**src/rtl/uart_rx_monitor.sv**
```systemverilog
// 8N1 serial receiver feeding a first-word-fall-through byte FIFO.
// Listens on the SoC transmit line; the simulation top pops received bytes.
module uart_rx_monitor #(
  parameter int CLOCKS_PER_BIT = 416,
  parameter int FIFO_DEPTH     = 8
) (
  input  logic                          sourceClk,
  input  logic                          reset,
  input  logic                          rx_in,
  input  logic                          rd_en,
  input  logic                          clear_errors,
  output logic [7:0]                    rd_data,
  output logic                          empty,
  output logic                          full,
  output logic [$clog2(FIFO_DEPTH):0]   count,
  output logic                          byte_valid,
  output logic                          framing_error,
  output logic                          overflow
);

  localparam int AW = $clog2(FIFO_DEPTH);
  localparam int CW = $clog2(CLOCKS_PER_BIT);
  localparam logic [CW-1:0] HALF_M1  = CW'(CLOCKS_PER_BIT / 2 - 1);
  localparam logic [CW-1:0] BIT_LAST = CW'(CLOCKS_PER_BIT - 1);
  localparam logic [AW:0]   DEPTH_V  = (AW + 1)'(FIFO_DEPTH);

  typedef enum logic [1:0] {IDLE, START, DATA, STOP} state_t;

  state_t        state, state_n;
  logic          sync1, rxs;
  logic [CW-1:0] cnt, cnt_n;
  logic [2:0]    bit_idx, bit_idx_n;
  logic [7:0]    shreg, shreg_n;
  logic          good_byte, frame_bad;

  logic [7:0]    mem [FIFO_DEPTH];
  logic [AW:0]   wr_ptr, rd_ptr, wr_ptr_n, rd_ptr_n, occ_n;
  logic          pop, push, ovf_set;
  logic [7:0]    head_n;

  always_ff @(posedge sourceClk or posedge reset) begin
    if (reset) begin
      sync1 <= 1'b1;
      rxs   <= 1'b1;
    end else begin
      sync1 <= rx_in;
      rxs   <= sync1;
    end
  end

  always_ff @(posedge sourceClk or posedge reset) begin
    if (reset) begin
      state   <= IDLE;
      cnt     <= '0;
      bit_idx <= '0;
      shreg   <= '0;
    end else begin
      state   <= state_n;
      cnt     <= cnt_n;
      bit_idx <= bit_idx_n;
      shreg   <= shreg_n;
    end
  end

  always_comb begin
    state_n   = state;
    cnt_n     = cnt;
    bit_idx_n = bit_idx;
    shreg_n   = shreg;
    good_byte = 1'b0;
    frame_bad = 1'b0;
    case (state)
      IDLE: begin
        if (!rxs) begin
          state_n = START;
          cnt_n   = '0;
        end
      end
      START: begin
        if (cnt == HALF_M1) begin
          cnt_n     = '0;
          bit_idx_n = '0;
          state_n   = rxs ? IDLE : DATA;
        end else begin
          cnt_n = cnt + 1'b1;
        end
      end
      DATA: begin
        if (cnt == BIT_LAST) begin
          cnt_n     = '0;
          shreg_n   = {rxs, shreg[7:1]};
          bit_idx_n = bit_idx + 3'd1;
          if (bit_idx == 3'd7) state_n = STOP;
        end else begin
          cnt_n = cnt + 1'b1;
        end
      end
      STOP: begin
        if (cnt == BIT_LAST) begin
          cnt_n     = '0;
          state_n   = IDLE;
          good_byte = rxs;
          frame_bad = !rxs;
        end else begin
          cnt_n = cnt + 1'b1;
        end
      end
      default: state_n = IDLE;
    endcase
  end

  // A push into a full FIFO is still accepted when a pop frees a slot in the same cycle.
  always_comb begin
    pop      = rd_en && !empty;
    push     = good_byte && (!full || pop);
    ovf_set  = good_byte && full && !pop;
    wr_ptr_n = wr_ptr + (AW + 1)'(push);
    rd_ptr_n = rd_ptr + (AW + 1)'(pop);
    occ_n    = wr_ptr_n - rd_ptr_n;
    // Registered head: bypass the byte being written when it becomes the new head.
    if (push && (rd_ptr_n[AW-1:0] == wr_ptr[AW-1:0]))
      head_n = shreg;
    else
      head_n = mem[rd_ptr_n[AW-1:0]];
  end

  always_ff @(posedge sourceClk) begin
    if (push) mem[wr_ptr[AW-1:0]] <= shreg;
  end

  always_ff @(posedge sourceClk or posedge reset) begin
    if (reset) begin
      wr_ptr        <= '0;
      rd_ptr        <= '0;
      rd_data       <= '0;
      empty         <= 1'b1;
      full          <= 1'b0;
      count         <= '0;
      byte_valid    <= 1'b0;
      framing_error <= 1'b0;
      overflow      <= 1'b0;
    end else begin
      wr_ptr     <= wr_ptr_n;
      rd_ptr     <= rd_ptr_n;
      rd_data    <= head_n;
      empty      <= (occ_n == '0);
      full       <= (occ_n == DEPTH_V);
      count      <= occ_n;
      byte_valid <= push;
      if (frame_bad)         framing_error <= 1'b1;
      else if (clear_errors) framing_error <= 1'b0;
      if (ovf_set)           overflow <= 1'b1;
      else if (clear_errors) overflow <= 1'b0;
    end
  end

endmodule

```
**config.mk**
```make
export PLATFORM = ihp-sg13g2
export DESIGN_NAME = uart_rx_monitor
export DESIGN_NICKNAME = d
export VERILOG_FILES = /design/src/rtl/uart_rx_monitor.sv
export SDC_FILE = /design/constraint.sdc
export NUM_CORES = 1
export LEC_CHECK = 0
export BUFFER_PORTS_ARGS = -buffer_cell sg13g2_buf_4
export CAP_MARGIN = 25
export CORE_MARGIN = 18
export CORE_UTILIZATION = 31
export DETAILED_ROUTE_END_ITERATION = 10
export SYNTH_ARGS = -nofsm -noshare
export SYNTH_HDL_FRONTEND = slang
export SYNTH_SLANG_ARGS = --single-unit
```
**constraint.sdc**
```tcl
create_clock -name sourceClk -period 1.7 [get_ports sourceClk]
set_input_delay 0.255 -clock sourceClk [delete_from_list [all_inputs] [get_ports sourceClk]]
set_output_delay 0.255 -clock sourceClk [all_outputs]
set_load 0.02 [all_outputs]
```
==> results of run 1 <==
==> timing repair <==
| action | CTS | global route |
|---|---|---|
| setup buffers | 0 | 1 |
| setup endpoints to repair | 0 | 9 |
| resized for setup | 0 | 2 |
==> state kept, by name, summed over array words and instances, names as in the netlist, 2 cells and up <==
signal,count
mem,64
wr_ptr,4
state,2
rd_data,8
count,4
shreg,8
bit_idx,3
cnt,9
rd_ptr,4
==> worst max-delay path: cells and delay by family, from the launching register on <==
family,cells,cell delay [ns]
simple gates,5,0.80
buf+inv,2,0.31
flops,1,0.20
mux,1,0.18
==> cell type report <==
class / instances / area share, %
sequential: 113 / 45.37
multi-input combinational: 253 / 30.70
clock buffer: 49 / 12.33
timing repair buffer: 69 / 6.246
tie: 64 / 3.807
inverter: 17 / 0.8775
clock inverter: 15 / 0.6692
==> synth_stat cells (4+ instances only) <==
| cell type | count | area share, % |
|---|---|---|
| xor2_1 | 8 | 1.2 |
| nand3_1 | 14 | 1.3 |
| o21ai_1 | 10 | 0.93 |
| a21oi_1 | 10 | 0.93 |
| nand2_1 | 20 | 1.5 |
| nor3_1 | 4 | 0.37 |
| buf_1 | 17 | 1.3 |
| mux2_1 | 88 | 16 |
| xnor2_1 | 16 | 2.4 |
| nor2_1 | 17 | 1.3 |
| and2_1 | 6 | 0.56 |
| inv_1 | 15 | 0.84 |
| mux4_1 | 16 | 6.3 |
| nand4_1 | 8 | 0.89 |
| buf_2 | 17 | 1.6 |
| dfrbpq_1 | 113 | 57 |
| nand2b_1 | 7 | 0.65 |
| nor4_1 | 6 | 0.67 |
==> final timing paths <==
kind	to	depth (start not counted)	slack (ns)	startpoint
setup / recovery	mem[0][2]	8	0.09	cnt[7]
hold / removal	sync1	2	0.02	rx_in
setup reg to reg	mem[0][2]	8	0.09	cnt[7]
hold reg to reg	rxs	0	0.19	sync1
max in group asynchronous	rd_data[3]	4	1.01	reset
min in group asynchronous	cnt[8]	2	0.19	reset
==> stage by stage <==
stage	setup WS, ns	power [mW]	cells	util, %
2_1_floorplan	0.1087	5.310	486	-
3_3_place_gp	0.07431	5.684	515	34.40
3_5_place_dp	0.02660	5.710	515	34.40
4_1_cts	0.03093	9.610	579	39.55
5_1_grt	-0.01145	9.887	580	39.61
6_report	0.09278	9.596	580	39.61
==> per-layer routing <==
metal | wire [um] | vias up
Metal2 | 9251 | 1573
Metal4 | 187 | 0
Metal3 | 6901 | 45
Metal1 | - | 1834
Metal5 | 0 | -
==> where the power goes <==
part           switching [mW]  internal (mW)  total [mW]
Clock                    1.08           2.81        3.89
Sequential              0.109           3.85        3.96
Combinational           0.686           1.05        1.74
Total                    1.88           7.71        9.60
==> cell usage in the layout, fill, tap and decap left out, types with 8 or more instances in the layout <==
cell type and instances:
tiehi 64, nand2_1 20, buf_1 31, xor2_1 8, dfrbpq_1 113, o21ai_1 10, buf_4 22, mux2_1 88
xnor2_1 16, buf_16 16, buf_8 38, a21oi_1 10, buf_2 11, mux4_1 16, nor2_1 17, nand3_1 14
inv_1 30, nand4_1 8
==> logic make-up after synthesis <==
| logic type | synth area share, % |
|---|---|
| mux | 22.62 |
| simple gates | 9.061 |
| xor+xnor | 3.572 |
| compound gates | 3.031 |
| buf+inv | 4.874 |
| other cells | 0.07442 |
| flops | 56.76 |
==> qor.txt, run 1 <==
max cap viols: 0
Die X-Extent: 213.4 um
CTS tree: done
total grt overflow: 0
Die Area: 45520 um^2
GRT Total Usage: 4.961%
core area: 30800 um^2
Final Hold Slack: 0.02019 ns
area of placed instances: 10590 um^2
CTS Buf Count: 49
fin nets: 572
Leak: 1252 nW
Root Driver: buf_8
Metal2 Resource Use GR: 12.85%
initial antenna violation count: 0
Clock Sinks: 113
final instance area: 12200 um^2
drt total wl: 16340 um
final-report hold violation count: 0
setup_tns: 0 ns
I/O pin count: 22
Yosys reg bits: 113
Clock Skews: 0.01170 ns
Antenna Cells: 0
FF+latch area: 5536 um^2
status: complete, but fails checks
port bufs: 21
CP endpoint kind: flip-flop
fmax: 622.2 MHz
Initial Utilization: 31.67%
GP Congestion: 0.4366
count of cell types in the netlist: 35
routed vias: 3452
CP max stage delay: 0.28 ns
final setup vio count: 0
Via-to-Cell Ratio: 5.952
slowest CP cell: or4_1
Critical Path RT: 1.95 ns
crit path kind: reg -> reg
Metal4 Resource Use GR: 0%
Final Max Tran Viols: 0
worst hold path class: in -> reg
drt wl/cell: 28.17 um
DPL Wire Length: 11200 um
TritonRoute pass-1 iters: 4
tapcell count: 0
global-route wire length before repair: 25540 um
GRT busiest layer: Metal2
Avg Inst Size Synth: 23.06 um^2
ys flop type: dfrbpq_1
Power Density: 786.6 nW/um^2
grt Metal3 use: 7.558%
Die Y: 213.4 um
Syn Std Cell Area: 9752 um^2
max-fanout violation count: 1
Clock transition at path regs: 0.02 ns
period utilization: 94.54%
Max-slew headroom: 87.40%
CTS HTree Levels: 5
Post-Synthesis Cells: 423
failing checks: max-fanout violations
FP Rows: 46
minimum clock period: 1.607 ns
YS warnings: 1
antenna-violating nets left: 0
drt drc: 0
area grow syn2layout: 25.10%
cell chain of the critical path: nor2b_1, nand3b_1, buf_1, or4_1, nor2_1, nand3_1, buf_2, mux2_1
hold buffer count at CTS: 0
clock buffer depth: 3
fraction of layout cells with a size suffix above 1: 16.21%
multi-input logic area: 3745 um^2
WP data arrival: 1.85 ns
number of DRC markers in iteration 0: 134
clock latency on the worst-skew pair: 0.37 ns
largest net degree at the start of global routing: 17
Setup crit start kind: flip-flop
Worst Tran Pin Value: 0.3159 ns
register area share after synthesis: 56.76%
fillcell total: 1825
Peak supply drop: 11.65 mV
Worst Path Max Fanout: 8
vias in the first global route: 3797
Note: power is estimated with default switching activity, not from simulation.
==> inputs of run 2 (changes only) <==
--- a/config.mk
+++ b/config.mk
@@ -7,6 +7,7 @@
 export LEC_CHECK = 0
 export BUFFER_PORTS_ARGS = -buffer_cell sg13g2_buf_4
 export CAP_MARGIN = 25
+export CORE_ASPECT_RATIO = 1.4
 export CORE_MARGIN = 18
 export CORE_UTILIZATION = 31
 export DETAILED_ROUTE_END_ITERATION = 10
==> run 2 against run 1 <==
Compared with the run above: the flow still finishes with violations (max-fanout violations); worst setup slack gained 0.046 ns; hold slack better by 0.019 ns; fmax grew 3.0%; non-clock buffer count grew 8; sequential share of layout area decreased by 0.33 points; via count rose by 3.5%; global-route usage up 0.17 points.
==> qor.txt, run 2 (synthesized netlist as in run 1, its figures left out) <==
status: complete, but fails checks (unchanged)
failing checks: max-fanout violations (unchanged)
TritonRoute pass-1 iters: 4 (unchanged)
minimum clock period: 1.561 ns (was 1.607 ns)
FF+latch area: 5536 um^2 (unchanged)
Die Y: 245.9 um (was 213.4 um)
global-route wire length before repair: 26350 um (was 25540 um)
Power Density: 780.6 nW/um^2 (was 786.6 nW/um^2)
GP Congestion: 0.4551 (was 0.4366)
max-fanout violation count: 1 (unchanged)
GRT Total Usage: 5.133% (was 4.961%)
max FFs per register: 64 (unchanged)
Antenna Cells: 0 (unchanged)
fmax: 640.6 MHz (was 622.2 MHz)
R2R Path Start: empty (was cnt[7])
drt total wl: 16760 um (was 16340 um)
clock buffer depth: 3 (unchanged)
CTS tree: done (unchanged)
Clock Sinks: 113 (unchanged)
WP data arrival: 1.80 ns (was 1.85 ns)
final-report hold violation count: 0 (unchanged)
max cap viols: 0 (unchanged)
RSZ-0062 raised after global routing: no
routed vias: 3574 (was 3452)
Worst Tran Pin Value: 0.3304 ns (was 0.3159 ns)
worst hold path class: in -> reg (unchanged)
setup_tns: 0 ns (unchanged)
tapcell count: 0 (unchanged)
DPL Wire Length: 11520 um (was 11200 um)
CTS HTree Levels: 5 (unchanged)
number of DRC markers in iteration 0: 169 (was 134)
Critical Path RT: 1.94 ns (was 1.95 ns)
Via-to-Cell Ratio: 6.078 (was 5.952)
hold_sp: clear_errors (was rx_in)
crit path kind: reg -> reg (unchanged)
Leak: 1261 nW (was 1252 nW)
Root Driver: buf_8 (unchanged)
area grow syn2layout: 26.01% (was 25.10%)
drt drc: 0 (unchanged)
Clock Skews: 0.01042 ns (was 0.01170 ns)
worst reg-to-reg setup slack: 0.14 ns (was 0.09 ns)
CTS Buf Count: 49 (unchanged)
Initial Utilization: 31.42% (was 31.67%)
Peak supply drop: 5.526 mV (was 11.65 mV)
Worst Path Max Fanout: 7 (was 8)
total grt overflow: 0 (unchanged)
period utilization: 91.82% (was 94.54%)
most frequent cells in the layout: dfrbpq_1, mux2_1, tiehi (unchanged)
drt wl/cell: 28.50 um (was 28.17 um)
CP endpoint kind: flip-flop (unchanged)
Final Max Tran Viols: 0 (unchanged)
vias in the first global route: 3744 (was 3797)
Setup crit start: empty (was cnt[7])
Worst R2R Path Depth: 6 (was 8)
antenna-violating nets left: 0 (unchanged)
fraction of layout cells with a size suffix above 1: 16.50% (was 16.21%)
Die Area: 45710 um^2 (was 45520 um^2)
WHS Path Cells: 2 (unchanged)
multi-input logic area: 3745 um^2 (unchanged)
commonest non-fill, non-tap cell in the layout: dfrbpq_1 (unchanged)
Final Hold Slack: 0.03894 ns (was 0.02019 ns)
largest net degree at the start of global routing: 17 (unchanged)
worst r2r dst: rd_data[7] (was mem[0][2])
port bufs: 21 (unchanged)
Setup crit start kind: flip-flop (unchanged)
hold endpoint: framing_error (was sync1)
fin nets: 580 (was 572)
initial antenna violation count: 0 (unchanged)
fillcell total: 1860 (was 1825)
FP Rows: 55 (was 46)
I/O pin count: 22 (unchanged)
Die X-Extent: 185.9 um (was 213.4 um)
final setup vio count: 0 (unchanged)
clock latency on the worst-skew pair: 0.37 ns (about the same)
Max-slew headroom: 86.82% (was 87.40%)
core area: 31040 um^2 (was 30800 um^2)
Clock transition at path regs: 0.03 ns (was 0.02 ns)
-- run 2: changes by cell type in the layout (fill, tap and decap cells not counted) --
cell,before,now
dlygate4sd3_1,0,1
buf_4,22,25
buf_1,31,35
-- run 2: per-stage QoR --
stage | instances | utilization (%) | area [um^2] | worst slack, ns | total power [mW]
2_1_floorplan | 486 | - | 10210 | 0.1087 | 5.310
3_3_place_gp | 522 | 34.37 | 10670 | 0.03133 | 5.692
3_5_place_dp | 522 | 34.37 | 10670 | 0.02295 | 5.713
4_1_cts | 586 | 39.48 | 12250 | 0.07365 | 9.630
5_1_grt | 588 | 39.60 | 12290 | 0.0006641 | 9.902
6_report | 588 | 39.60 | 12290 | 0.1390 | 9.593
-- run 2: where the power goes --
group	internal, mW	switching [mW]
Sequential	3.85	0.0876
Combinational	1.06	0.698
Clock	2.81	1.09
Total	7.72	1.87
-- run 2: routing by layer --
metal / vias up / wire length [um] / global-route usage, %
Metal1: 1853 / - / -
Metal2: 1652 / 9651 / 13.65
Metal3: 69 / 6404 / 7.186
Metal4: 0 / 703 / 0.3226
Metal5: - / 0 / 0
-- run 2: area by class of cell --
cell class	instances	area share [%]
Inverter	17	0.8711
Multi-Input combinational cell	253	30.47
Clock inverter	15	0.6644
Tie cell	64	3.780
Timing Repair Buffer	77	6.925
Clock buffer	49	12.24
Sequential cell	113	45.05
-- run 2: critical path, cell delays in order (launching register included) --
cell and delay, ns:
dfrbpq_1 0.19, and2_1 0.18, xnor2_1 0.29, buf_2 0.25, mux4_1 0.28, mux2_1 0.13
mux2_1 0.12
-- run 2: worst max-delay path by stage --
stage	endpoint	slack [ns]	depth (start not counted)
floorplan	count[3]	0.11	9
global placement	rd_data[7]	0.03	7
detailed placement	rd_data[7]	0.02	7
CTS	rd_data[3]	0.07	6
global route	empty	0.0007	9
finish	rd_data[7]	0.14	6
-- run 2: repair_timing --
action	CTS	global route
hold buffers	0	1
gates resized for setup	0	2
setup buffers	0	1
hold endpoints to repair	0	1
endpoints found under the setup margin	0	40
==> inputs of run 3 (changes only) <==
--- a/config.mk
+++ b/config.mk
@@ -5,12 +5,12 @@
 export SDC_FILE = /design/constraint.sdc
 export NUM_CORES = 1
 export LEC_CHECK = 0
-export BUFFER_PORTS_ARGS = -buffer_cell sg13g2_buf_4
 export CAP_MARGIN = 25
 export CORE_ASPECT_RATIO = 1.4
 export CORE_MARGIN = 18
 export CORE_UTILIZATION = 31
 export DETAILED_ROUTE_END_ITERATION = 10
+export DONT_BUFFER_PORTS = 1
 export SYNTH_ARGS = -nofsm -noshare
 export SYNTH_HDL_FRONTEND = slang
 export SYNTH_SLANG_ARGS = --single-unit
==> run 3 against run 2 <==
Compared with the run above: the run still ends with max-fanout violations unresolved; sequential power up 1%; highest routed layer unchanged; wire length down 2.1%; critical path depth up 4; register-to-register slack about the same; die area unchanged; sequential share of layout area up 1.3 points; worst setup slack worse by 0.0058 ns; largest cell class unchanged; final area down 2.8%; largest power group unchanged.
==> qor.txt, run 3 (synthesized netlist as in run 1, its figures left out) <==
Worst R2R Path Depth: 10 (was 6)
TritonRoute pass-1 iters: 4 (unchanged)
max FFs per register: 64 (unchanged)
Worst Tran Pin Value: 0.3883 ns (was 0.3304 ns)
clock buffer depth: 3 (unchanged)
GRT Total Usage: 5.033% (was 5.133%)
CP endpoint kind: flip-flop (unchanged)
DPL Wire Length: 11540 um (was 11520 um)
CTS tree: done (unchanged)
commonest non-fill, non-tap cell in the layout: dfrbpq_1 (unchanged)
worst reg-to-reg setup slack: 0.13 ns (was 0.14 ns)
I/O pin count: 22 (unchanged)
hold endpoint: rxs (was framing_error)
Clock transition at path regs: 0.02 ns (was 0.03 ns)
worst r2r dst: empty (was rd_data[7])
CTS HTree Levels: 5 (unchanged)
Max-slew headroom: 84.51% (was 86.82%)
total grt overflow: 0 (unchanged)
Critical Path RT: 1.95 ns (was 1.94 ns)
most frequent cells in the layout: dfrbpq_1, mux2_1, tiehi (unchanged)
port bufs: 0 (was 21)
Power Density: 794.2 nW/um^2 (was 780.6 nW/um^2)
WP data arrival: 1.81 ns (was 1.80 ns)
CTS Buf Count: 49 (unchanged)
Die X-Extent: 185.9 um (unchanged)
crit path kind: reg -> reg (unchanged)
Root Driver: buf_8 (unchanged)
drt total wl: 16410 um (was 16760 um)
WHS Path Cells: 0 (was 2)
Final Max Tran Viols: 0 (unchanged)
clock latency on the worst-skew pair: 0.36 ns (was 0.37 ns)
max cap viols: 0 (unchanged)
worst hold path class: reg -> reg (was in -> reg)
core area: 31040 um^2 (unchanged)
Via-to-Cell Ratio: 6.156 (was 6.078)
Clock Skews: 0.006387 ns (was 0.01042 ns)
largest net degree at the start of global routing: 17 (unchanged)
Worst Path Max Fanout: 3 (was 7)
drt drc: 0 (unchanged)
number of DRC markers in iteration 0: 165 (was 169)
failing checks: max-fanout violations (unchanged)
initial antenna violation count: 0 (unchanged)
FP Rows: 55 (unchanged)
Clock Sinks: 113 (unchanged)
Die Y: 245.9 um (unchanged)
Setup crit start kind: flip-flop (unchanged)
max-fanout violation count: 1 (unchanged)
Peak supply drop: 6.376 mV (was 5.526 mV)
fraction of layout cells with a size suffix above 1: 13.27% (was 16.50%)
Leak: 1280 nW (was 1261 nW)
fin nets: 557 (was 580)
vias in the first global route: 3736 (was 3744)
drt wl/cell: 29.04 um (was 28.50 um)
status: complete, but fails checks (unchanged)
Antenna Cells: 0 (unchanged)
fmax: 638.3 MHz (was 640.6 MHz)
global-route wire length before repair: 25910 um (was 26350 um)
Die Area: 45710 um^2 (unchanged)
setup_tns: 0 ns (unchanged)
RSZ-0062 raised after global routing: no (unchanged)
final-report hold violation count: 0 (unchanged)
routed vias: 3478 (was 3574)
antenna-violating nets left: 0 (unchanged)
minimum clock period: 1.567 ns (was 1.561 ns)
R2R Path Start: cnt[7] (was empty)
Initial Utilization: 31.42% (unchanged)
tapcell count: 0 (unchanged)
period utilization: 92.16% (was 91.82%)
final setup vio count: 0 (unchanged)
area grow syn2layout: 22.49% (was 26.01%)
Final Power: 9.488 mW (was 9.593 mW)
hold_sp: sync1 (was clear_errors)
GP Congestion: 0.4439 (was 0.4551)
run 3: cell types whose count changed in the layout (fill, tap and decap cells not counted):
cell / change
buf_1: -1
nand2_1: -1
buf_4: -19
buf_8: -3
buf_2: -1
dlygate4sd3_1: +1
nand2_2: +1
run 3: cell type report:
class | instances | area (um^2)
flip-flops and latches | 113 | 5536
multi-input cells | 253 | 3749
tie cells | 64 | 464.5
clock buffers | 49 | 1504
repair buffers | 54 | 504.4
clock inverters | 15 | 81.65
fillers | 1858 | 19090
inverters | 17 | 107.1
run 3: critical path, cell delays in order, from the launching register on:
cell and delay [ns]:
dfrbpq_1 0.20, nor2b_1 0.11, nand3b_1 0.10, buf_4 0.10
buf_2 0.08, nor4_2 0.20, nand3_1 0.15, xor2_1 0.14
xnor2_1 0.16, nand2b_1 0.11, a21o_1 0.11
run 3: report_power, final:
part | internal, mW | switching [mW]
logic | 0.971 | 0.649
registers | 3.85 | 0.131
clock network | 2.81 | 1.07
total | 7.63 | 1.85
run 3: metrics by stage:
step	instance area [um^2]	hold slack (ns)	utilization (%)	setup WS [ns]	instances
floorplan	10210	0.1836	-	0.1087	486
CTS	11900	0.1883	38.35	0.03708	562
global route	11950	0.1945	38.49	0.006364	565
global placement	10270	0.1855	33.10	0.09118	496
detailed placement	10270	0.1842	33.10	-0.01543	496
finish	11950	0.1891	38.49	0.1332	565
run 3: what timing repair did:
| action | CTS | global route |
|---|---|---|
| setup endpoints to repair | 1 | 23 |
| setup buffers | 0 | 3 |
| gates resized for setup | 1 | 4 |
| pin swaps | 0 | 6 |
| hold endpoints to repair | 3 | 0 |
| hold buffers | 2 | 0 |
run 3: worst max path at each step:
stage	start	to	slack, ns	cells after the start
after floorplan	rd_en	count[3]	0.11	9
after global placement	cnt[7]	empty	0.09	9
after detailed placement	cnt[7]	count[3]	-0.02	8
after CTS	cnt[7]	empty	0.04	9
after global routing	cnt[7]	empty	0.006	10
final	cnt[7]	empty	0.13	10
run 3: layer usage:
| layer | routed length, um | up-vias | global-route usage [%] |
|---|---|---|---|
| Metal1 | - | 1808 | - |
| Metal2 | 9568 | 1599 | 13.43 |
| Metal3 | 6279 | 71 | 7.109 |
| Metal4 | 561 | 0 | 0.1897 |
| Metal5 | 0 | - | 0 |
